### src/rtl/mem_port_arbiter_if.sv
// Bus bundle between the two requesters (fetch, data), the arbiter and the shared RAM.
// The slave modport is the arbiter's view; master is the requester/RAM side.
interface mem_port_arbiter_if #(
  parameter int ADDR_W = 9,
  parameter int DATA_W = 16
);
  logic              if_req;
  logic [ADDR_W-1:0] if_addr;
  logic              if_gnt;
  logic              if_rvalid;
  logic [DATA_W-1:0] if_rdata;
  logic              if_stall;

  logic              d_req;
  logic              d_we;
  logic [ADDR_W-1:0] d_addr;
  logic [DATA_W-1:0] d_wdata;
  logic              d_gnt;
  logic              d_rvalid;
  logic [DATA_W-1:0] d_rdata;
  logic              d_stall;

  logic [ADDR_W-1:0] ram_addr;
  logic              ram_we;
  logic [DATA_W-1:0] ram_wdata;
  logic [DATA_W-1:0] ram_rdata;

  modport slave (
    input  if_req, if_addr, d_req, d_we, d_addr, d_wdata, ram_rdata,
    output if_gnt, if_rvalid, if_rdata, if_stall,
    output d_gnt, d_rvalid, d_rdata, d_stall,
    output ram_addr, ram_we, ram_wdata
  );

  modport master (
    output if_req, if_addr, d_req, d_we, d_addr, d_wdata, ram_rdata,
    input  if_gnt, if_rvalid, if_rdata, if_stall,
    input  d_gnt, d_rvalid, d_rdata, d_stall,
    input  ram_addr, ram_we, ram_wdata
  );
endinterface

### src/rtl/mem_port_arbiter.sv
// Single-port RAM arbiter: data port has priority, fetch is forced through after
// STARVE_MAX consecutive denied cycles. Read data returns one cycle after grant.
module mem_port_arbiter #(
  parameter int ADDR_W     = 9,
  parameter int DATA_W     = 16,
  parameter int STARVE_MAX = 4
) (
  input  logic                clk,
  input  logic                reset,
  mem_port_arbiter_if.slave   bus
);

  localparam int               CNT_W   = $clog2(STARVE_MAX + 1);
  localparam logic [CNT_W-1:0] CNT_MAX = CNT_W'(STARVE_MAX);

  logic [CNT_W-1:0]  r_starve_cnt;
  logic              r_if_vld_p1;
  logic              r_d_vld_p1;

  logic              w_starved;
  logic              w_if_gnt;
  logic              w_d_gnt;
  logic [ADDR_W-1:0] w_ram_addr;
  logic [DATA_W-1:0] w_rdata;

  // Stage p0: combinational arbitration and RAM drive
  always_comb begin
    w_starved  = (r_starve_cnt == CNT_MAX);
    w_if_gnt   = ~reset & bus.if_req & (~bus.d_req | w_starved);
    w_d_gnt    = ~reset & bus.d_req & ~w_if_gnt;
    w_ram_addr = w_if_gnt ? bus.if_addr : bus.d_addr;
  end

  assign bus.if_gnt    = w_if_gnt;
  assign bus.d_gnt     = w_d_gnt;
  assign bus.if_stall  = bus.if_req & ~w_if_gnt;
  assign bus.d_stall   = bus.d_req & ~w_d_gnt;
  assign bus.ram_addr  = w_ram_addr;
  assign bus.ram_we    = w_d_gnt & bus.d_we;
  assign bus.ram_wdata = bus.d_wdata;

  always_ff @(posedge clk) begin
    if (reset) begin
      r_starve_cnt <= '0;
    end else if (~bus.if_req | w_if_gnt) begin
      r_starve_cnt <= '0;
    end else if (!w_starved) begin
      r_starve_cnt <= r_starve_cnt + 1'b1;
    end
  end

  // Stage p1: read response, one cycle after grant
  always_ff @(posedge clk) begin
    if (reset) begin
      r_if_vld_p1 <= 1'b0;
      r_d_vld_p1  <= 1'b0;
    end else begin
      r_if_vld_p1 <= w_if_gnt;
      r_d_vld_p1  <= w_d_gnt & ~bus.d_we;
    end
  end

  // Gating with reset drops a response already registered when reset arrives.
  assign w_rdata       = bus.ram_rdata;
  assign bus.if_rvalid = r_if_vld_p1 & ~reset;
  assign bus.d_rvalid  = r_d_vld_p1 & ~reset;
  assign bus.if_rdata  = w_rdata;
  assign bus.d_rdata   = w_rdata;

endmodule

### src/flat_wrapper.sv
// flat-port wrapper written by rule: the top's interface ports become plain ports
module mem_port_arbiter_flat 
#(
  parameter int ADDR_W     = 9,
  parameter int DATA_W     = 16,
  parameter int STARVE_MAX = 4
)
  (clk, reset, bus_if_req, bus_if_addr, bus_d_req, bus_d_we, bus_d_addr, bus_d_wdata, bus_ram_rdata, bus_if_gnt, bus_if_rvalid, bus_if_rdata, bus_if_stall, bus_d_gnt, bus_d_rvalid, bus_d_rdata, bus_d_stall, bus_ram_addr, bus_ram_we, bus_ram_wdata);
  mem_port_arbiter_if #(.ADDR_W(ADDR_W), .DATA_W(DATA_W)) bus_i ();
  input  logic clk;
  input  logic reset;
  input wire logic [$bits(bus_i.if_req)-1:0] bus_if_req;
  input wire logic [$bits(bus_i.if_addr)-1:0] bus_if_addr;
  input wire logic [$bits(bus_i.d_req)-1:0] bus_d_req;
  input wire logic [$bits(bus_i.d_we)-1:0] bus_d_we;
  input wire logic [$bits(bus_i.d_addr)-1:0] bus_d_addr;
  input wire logic [$bits(bus_i.d_wdata)-1:0] bus_d_wdata;
  input wire logic [$bits(bus_i.ram_rdata)-1:0] bus_ram_rdata;
  output wire logic [$bits(bus_i.if_gnt)-1:0] bus_if_gnt;
  output wire logic [$bits(bus_i.if_rvalid)-1:0] bus_if_rvalid;
  output wire logic [$bits(bus_i.if_rdata)-1:0] bus_if_rdata;
  output wire logic [$bits(bus_i.if_stall)-1:0] bus_if_stall;
  output wire logic [$bits(bus_i.d_gnt)-1:0] bus_d_gnt;
  output wire logic [$bits(bus_i.d_rvalid)-1:0] bus_d_rvalid;
  output wire logic [$bits(bus_i.d_rdata)-1:0] bus_d_rdata;
  output wire logic [$bits(bus_i.d_stall)-1:0] bus_d_stall;
  output wire logic [$bits(bus_i.ram_addr)-1:0] bus_ram_addr;
  output wire logic [$bits(bus_i.ram_we)-1:0] bus_ram_we;
  output wire logic [$bits(bus_i.ram_wdata)-1:0] bus_ram_wdata;
  assign bus_i.if_req = bus_if_req;
  assign bus_i.if_addr = bus_if_addr;
  assign bus_i.d_req = bus_d_req;
  assign bus_i.d_we = bus_d_we;
  assign bus_i.d_addr = bus_d_addr;
  assign bus_i.d_wdata = bus_d_wdata;
  assign bus_i.ram_rdata = bus_ram_rdata;
  assign bus_if_gnt = bus_i.if_gnt;
  assign bus_if_rvalid = bus_i.if_rvalid;
  assign bus_if_rdata = bus_i.if_rdata;
  assign bus_if_stall = bus_i.if_stall;
  assign bus_d_gnt = bus_i.d_gnt;
  assign bus_d_rvalid = bus_i.d_rvalid;
  assign bus_d_rdata = bus_i.d_rdata;
  assign bus_d_stall = bus_i.d_stall;
  assign bus_ram_addr = bus_i.ram_addr;
  assign bus_ram_we = bus_i.ram_we;
  assign bus_ram_wdata = bus_i.ram_wdata;
  mem_port_arbiter #(.ADDR_W(ADDR_W), .DATA_W(DATA_W), .STARVE_MAX(STARVE_MAX)) u_core (.clk(clk), .reset(reset), .bus(bus_i));
endmodule
### config.mk
export PLATFORM = asap7
export DESIGN_NAME = mem_port_arbiter_flat
export DESIGN_NICKNAME = d
export VERILOG_FILES = /design/src/rtl/mem_port_arbiter_if.sv /design/src/rtl/mem_port_arbiter.sv /design/src/flat_wrapper.sv
export SDC_FILE = /design/constraint.sdc
export NUM_CORES = 1
export LEC_CHECK = 0
export ABC_AREA = 1
export BUFFER_PORTS_ARGS = -buffer_cell BUFx4_ASAP7_75t_R
export CAP_MARGIN = 5
export CORE_ASPECT_RATIO = 0.7
export CORE_MARGIN = 2.5
export CORE_UTILIZATION = 34
export CORNER = BC
export DETAILED_ROUTE_END_ITERATION = 10
export PLACE_DENSITY = 0.81
export SYNTH_ARGS = -nofsm -noshare
export SYNTH_HDL_FRONTEND = slang
export SYNTH_SLANG_ARGS = --single-unit
### constraint.sdc
# times in ps, capacitances in fF
create_clock -name clk -period 205 [get_ports clk]
set_clock_uncertainty 5 [all_clocks]
set_input_delay 41 -clock clk [delete_from_list [all_inputs] [get_ports clk]]
set_output_delay 41 -clock clk [all_outputs]
set_load 5 [all_outputs]
==> key figures, run 1 <==
GRT
  • Largest net degree at the start of global routing: 13
  • Vias in the first global route: 827
  • Grt ovf: 0
  • Gr usage total: 2.75%
  • First-pass GRT wire length: 416 um

Logic synthesis
  • Post-Syn Nets: 165
  • FF+latch count, synth: 5
  • Cells after Synth: 110
  • Area leader, netlist: BUFx2
  • Synth area leaders: BUFx2 29%, DFFHQNx1 12%, NAND3x1 12%, NAND2x2 11%, OAI21x1 9.8%
  • Sequential-to-total area share from yosys stat: 12.2%
  • Post-synth top area share: 29.3%
  • Yosys cell types: 19
  • Yosys warnings: 1
  • Syn_area_per_cell: 0.109 um2
  • Post-Syn Area: 12.0 um2

Setup path
  • Critical Path Fanout Max: 7
  • Crit. End Element: output port
  • WS Path Type: reg2out
  • CP arrival: 168 ps
  • Startpoint Class: flop
  • CP Data Required Time: 159 ps

STA
  • Tmin final: 214 ps
  • Fin. max-slew vios: 0
  • Headroom to the max-slew limit: 89.6%
  • Max Fclk: 4680 MHz
  • Final period utilization: 104%
  • Setup ws final: -8.87 ps
  • Hold Vio Cnt, Final: 0
  • RSZ-0062 raised after global routing: true
  • # setup viols final: 11
  • Worst Max-Slew Pin Slew: 33.3 ps

Power
  • Power density over the cells: 11000 nW/um2
  • VDD IR max: 2420 uV
  • Static Leak: 10.8 nW
  • Total power: 0.174 mW

Floorplan
  • Initial Utilization: 37.1%
  • Chip height: 9.96 um
  • Core region area: 32.2 um2
  • I/O pin total: 119
  • Die Wd: 12.1 um
  • # rows: 17
  • Die area: 120 um2

Route
  • Vias: 796
  • DRC: 0
  • Detail Route M3 WL: 104 um
  • WL M4: 37 um
  • Total wire length: 273 um
  • DRT antenna net count: 0
  • Wire per inst: 1.90 um
  • DRT M2 WL: 78 um
  • Mean number of vias per cell: 5.53
  • Iter 0 DRT Violations: 14
  • Drt first pass iters: 2

Clocking
  • Hold-fix buffers, CTS: 0
  • Clk Latency, worst-skew pair: 26 ps
  • Sinks on Clock Net: 5
  • Clock Tree Root: BUFx2
  • Clock slew at reported path FFs: 9 ps
  • CTS tree: done
  • H-tree Lvls: 1
  • Clk buf depth: 2
  • Inserted Clock Buffers: 3

Final layout
  • Ant. Diodes: 0
  • Area delta synth->final: 31.8%
  • Fill cells: 162
  • Sequential Area: 1.46 um2
  • Area occupied by multi-input gates: 7.16 um2
  • Nets: 166
  • Fraction of layout cells with a size suffix above 1: 70.9%
  • Post-route cell area: 15.8 um2

Outcome
  • Status: complete, but fails checks
  • Failing checks: negative setup slack

Job
  • Max Cap Violations: 0

Placement
  • Routability congestion estimate: 0.499
  • Dpl cell area: 13.3 um2
  • # port buffers: 38
  • Dpl hpwl: 242 um

Worst hold path
  • Hold WC Path Type: in2reg
through the flow:
step / cells / hold slack (ps) / worst slack, ps / utilization [%] / setup TNS [ps]
6_report: 144 / 20.4 / -8.87 / 48.9 / -57.2
5_1_grt: 144 / 19.8 / -14.4 / 48.9 / -128
4_1_cts: 141 / 20.4 / -11.2 / 46.9 / -87.0
3_5_place_dp: 136 / 45.1 / 2.07 / 41.4 / 0
3_3_place_gp: 136 / 44.6 / 3.02 / 41.4 / 0
2_1_floorplan: 110 / 31.3 / 30.6 / - / 0
placed cells by master, fill, tap and decap left out, types with 2 or more instances in the layout:
cell type	netlist	layout
AND2x4	2	3
AND3x2	3	3
AOI211x1	2	2
AOI21x1	2	2
BUFx2	48	5
BUFx3	0	4
BUFx4	0	24
BUFx6f	2	17
DFFHQNx1	5	5
INVx1	4	4
NAND2x1	3	3
NAND2x2	9	9
NAND3x2	0	8
NOR2x1	5	5
OAI21x1	10	10
cell families after synthesis:
family / synth area share (%)
XOR/XNOR: 1.34
buffers and inverters: 37.2
AO/OA/AOI/OAI: 14.6
flip-flops: 12.2
AND/OR/NAND/NOR: 34.6
Yosys cell counts (all sizes together):
master,n
AND2,3
AND3,3
AOI21,2
AOI211,2
BUF,51
DFFHQN,5
INV,7
NAND2,12
NAND3,9
NOR2,5
OAI21,10
XOR2,1
state kept, by name, summed over array words and instances, names as in the netlist:
| signal | cells |
|---|---|
| u_core.r_starve_cnt | 3 |
| u_core.r_if_vld_p1 | 1 |
| u_core.r_d_vld_p1 | 1 |
worst max-delay path, stage by stage (launching register included):
cell      delay, ps
DFFHQNx1         46
NAND2x1          14
OAI21x1          14
BUFx6f           23
NAND3x2          17
NAND2x2           7
BUFx6f           14
metal layers:
layer	track usage, %	part of all wire (%)	up-vias
M1	-	-	293
M6	0.542	1.1	0
M5	3.07	18	32
M7	0	0	-
M2	4.18	29	352
M4	2.21	14	67
M3	4.22	38	52
area by class of cell:
| cell class | count | share of cell area, % |
|---|---|---|
| inverters | 7 | 2.50 |
| multi-input cells | 47 | 45.4 |
| clock buffers | 4 | 1.85 |
| flip-flops and latches | 5 | 9.25 |
| well taps | 34 | 6.29 |
| repair buffers | 47 | 34.7 |
final timing paths:
check | from | to | slack (ps) | cells past startpoint
setup reg to reg | u_core.r_starve_cnt[0] | u_core.r_starve_cnt[1] | 67 | 4
hold reg to reg | u_core.r_starve_cnt[0] | u_core.r_starve_cnt[0] | 43 | 1
setup / recovery | u_core.r_starve_cnt[0] | bus_ram_addr[4] | -9 | 6
hold / removal | bus_d_we | u_core.r_d_vld_p1 | 20 | 2
what timing repair did:
action,CTS,global route
pin swaps,7,7
gates cloned,0,1
resized for setup,29,9
setup buffers,1,2
endpoints found under the setup margin,11,13
report_power, final:
part | switching, mW | total, mW | internal [mW] | leakage, nW
clock | 0.0152 | 0.0407 | 0.0255 | 0.174
sequential | 0.000808 | 0.0389 | 0.0381 | 0.819
combinational | 0.0482 | 0.0942 | 0.0460 | 9.81
No activity file was read; power rests on OpenSTA's default activity.
==> run 2: changes to the inputs <==
==> constraint.sdc (replaced) <==
# times in ps, capacitances in fF
create_clock -name clk -period 230 [get_ports clk]
set_clock_uncertainty 5 [all_clocks]
set_input_delay 46 -clock clk [delete_from_list [all_inputs] [get_ports clk]]
set_output_delay 46 -clock clk [all_outputs]
set_load 5 [all_outputs]
==> run 2 against run 1 <==
Compared with the run above:
- the flow now finishes without violations
- final area fell by 12%
- die area unchanged
- cell count down 1.4%
- critical path depth unchanged
- core utilization fell by 5.7 points
- combinational power down 25%
- clock power is 11% lower
- critical endpoint unchanged
- global-route usage hardly changed
- power down 19%
- largest cell class unchanged
- clock-buffer cell count did not move
- sequential power down 11%
==> key figures, run 2 (synthesis results as in run 1) <==
Clocking
  • Inserted Clock Buffers: 3
  • H-tree Lvls: 1
  • CTS tree: done
  • Sinks on Clock Net: 5
  • Clk buf depth: 2
  • Clock Tree Root: BUFx2
  • Clk Latency, worst-skew pair: 26 ps
  • Clock slew at reported path FFs: 9 ps
  • Hold-fix buffers, CTS: 0

Power
  • Static Leak: 8.99 nW
  • Power density over the cells: 10200 nW/um2
  • VDD IR max: 2040 uV

GRT
  • Vias in the first global route: 837
  • Gr usage total: 2.74%
  • Largest net degree at the start of global routing: 13
  • First-pass GRT wire length: 416 um
  • Grt ovf: 0

Route
  • DRC: 0
  • Drt first pass iters: 2
  • Wire per inst: 1.85 um
  • Vias: 775
  • Mean number of vias per cell: 5.46
  • Iter 0 DRT Violations: 14
  • Total wire length: 263 um
  • DRT antenna net count: 0

Floorplan
  • Die area: 120 um2
  • Initial Utilization: 37.1%
  • I/O pin total: 119
  • Core region area: 32.2 um2
  • # rows: 17
  • Chip height: 9.96 um
  • Die Wd: 12.1 um

STA
  • Tmin final: 223 ps
  • Worst Max-Slew Pin Slew: 32.5 ps
  • RSZ-0062 raised after global routing: false
  • Headroom to the max-slew limit: 89.9%
  • Setup TNS: 0 ps
  • Fin. max-slew vios: 0
  • Hold Vio Cnt, Final: 0
  • Max Fclk: 4490 MHz
  • Final period utilization: 96.9%
  • Final hold slack: 25.3 ps
  • Setup ws final: 7.11 ps
  • # setup viols final: 0

Setup path
  • WS Path Type: reg2out
  • Crit. End Element: output port
  • Startpoint Class: flop
  • Critical Path Fanout Max: 7
  • CP arrival: 172 ps
  • CP Data Required Time: 179 ps

Job
  • Max Cap Violations: 0

Worst hold path
  • Hold WC Path Type: in2reg

Final layout
  • Max reg flops: 3
  • Area occupied by multi-input gates: 6.05 um2
  • Commonest non-fill, non-tap cell in the layout: BUFx4
  • Largest register by flop count: u_core.r_starve_cnt
  • Top flop regs: u_core.r_starve_cnt x3, u_core.r_d_vld_p1 x1, u_core.r_if_vld_p1 x1
  • Fraction of layout cells with a size suffix above 1: 63.0%
  • Sequential Area: 1.46 um2
  • Ant. Diodes: 0
  • Fill cells: 168
  • Final Non-Filler Cells: 142
  • Area delta synth->final: 16.3%
  • Commonest cells after routing, fill and taps aside: 38 x BUFx4, 10 x OAI21x1, 9 x NAND2x2, 9 x NAND3x1
  • Post-route cell area: 13.9 um2
  • Nets: 164

Placement
  • Placed cell count: 134
  • # port buffers: 38
  • Dpl hpwl: 238 um
  • Dpl cell area: 13.2 um2
  • Post-Place Setup Slack: 13.6 ps
  • Routability congestion estimate: 0.485

Outcome
  • Status: finished clean
[run 2: changes by cell type in the layout (fill, tap and decap cells not counted), sizes merged]
| cell | delta |
|---|---|
| BUF | -2 |
[run 2: layer usage]
layer  share of wire [%]  wire, um  global-route usage (%)
M2                    27        71                    3.97
M3                    38        99                    4.47
M4                    16        42                    2.31
M5                    17        46                    2.80
M6                   1.1         3                   0.542
M7                     0         0                       0
[run 2: final cells by class]
type | count | share of cell area (%)
clock buffers | 4 | 2.10
flip-flops and latches | 5 | 10.5
repair buffers | 45 | 34.0
multi-input cells | 47 | 43.5
inverters | 7 | 2.83
well taps | 34 | 7.13
[run 2: timing repair]
item,CTS,global route
gates cloned,0,0
setup buffers,3,1
gates resized for setup,0,0
setup endpoints to repair,9,4
pin swaps,2,0
[run 2: final timing paths]
| check | start | end | slack [ps] | cells after the start |
|---|---|---|---|---|
| max | u_core.r_starve_cnt[0] | bus_ram_addr[4] | 7 | 6 |
| max reg2reg | u_core.r_starve_cnt[0] | u_core.r_starve_cnt[2] | 84 | 5 |
| min reg2reg | u_core.r_starve_cnt[0] | u_core.r_starve_cnt[0] | 44 | 1 |
| min | bus_d_we | u_core.r_d_vld_p1 | 25 | 2 |
[run 2: where the power goes]
part | switching [mW] | internal (mW) | total (mW) | leakage, nW
Clock | 0.0135 | 0.0228 | 0.0362 | 0.174
Combinational | 0.0365 | 0.0343 | 0.0707 | 8.00
Sequential | 0.000692 | 0.0339 | 0.0346 | 0.819
[run 2: worst max-delay path, stage by stage, from the launching register on]
cell and delay, ps:
DFFHQNx1 45, NAND2x1 17, OAI21x1 16, BUFx6f 21
NAND3x1 15, NAND2x2 7, BUFx4 22
[run 2: per-stage QoR]
step,util [%],total power [mW]
final,43.2,0.142
after global routing,43.2,0.146
after global placement,40.8,0.104
after floorplan,-,0.121
after CTS,42.9,0.143
after detailed placement,40.8,0.104
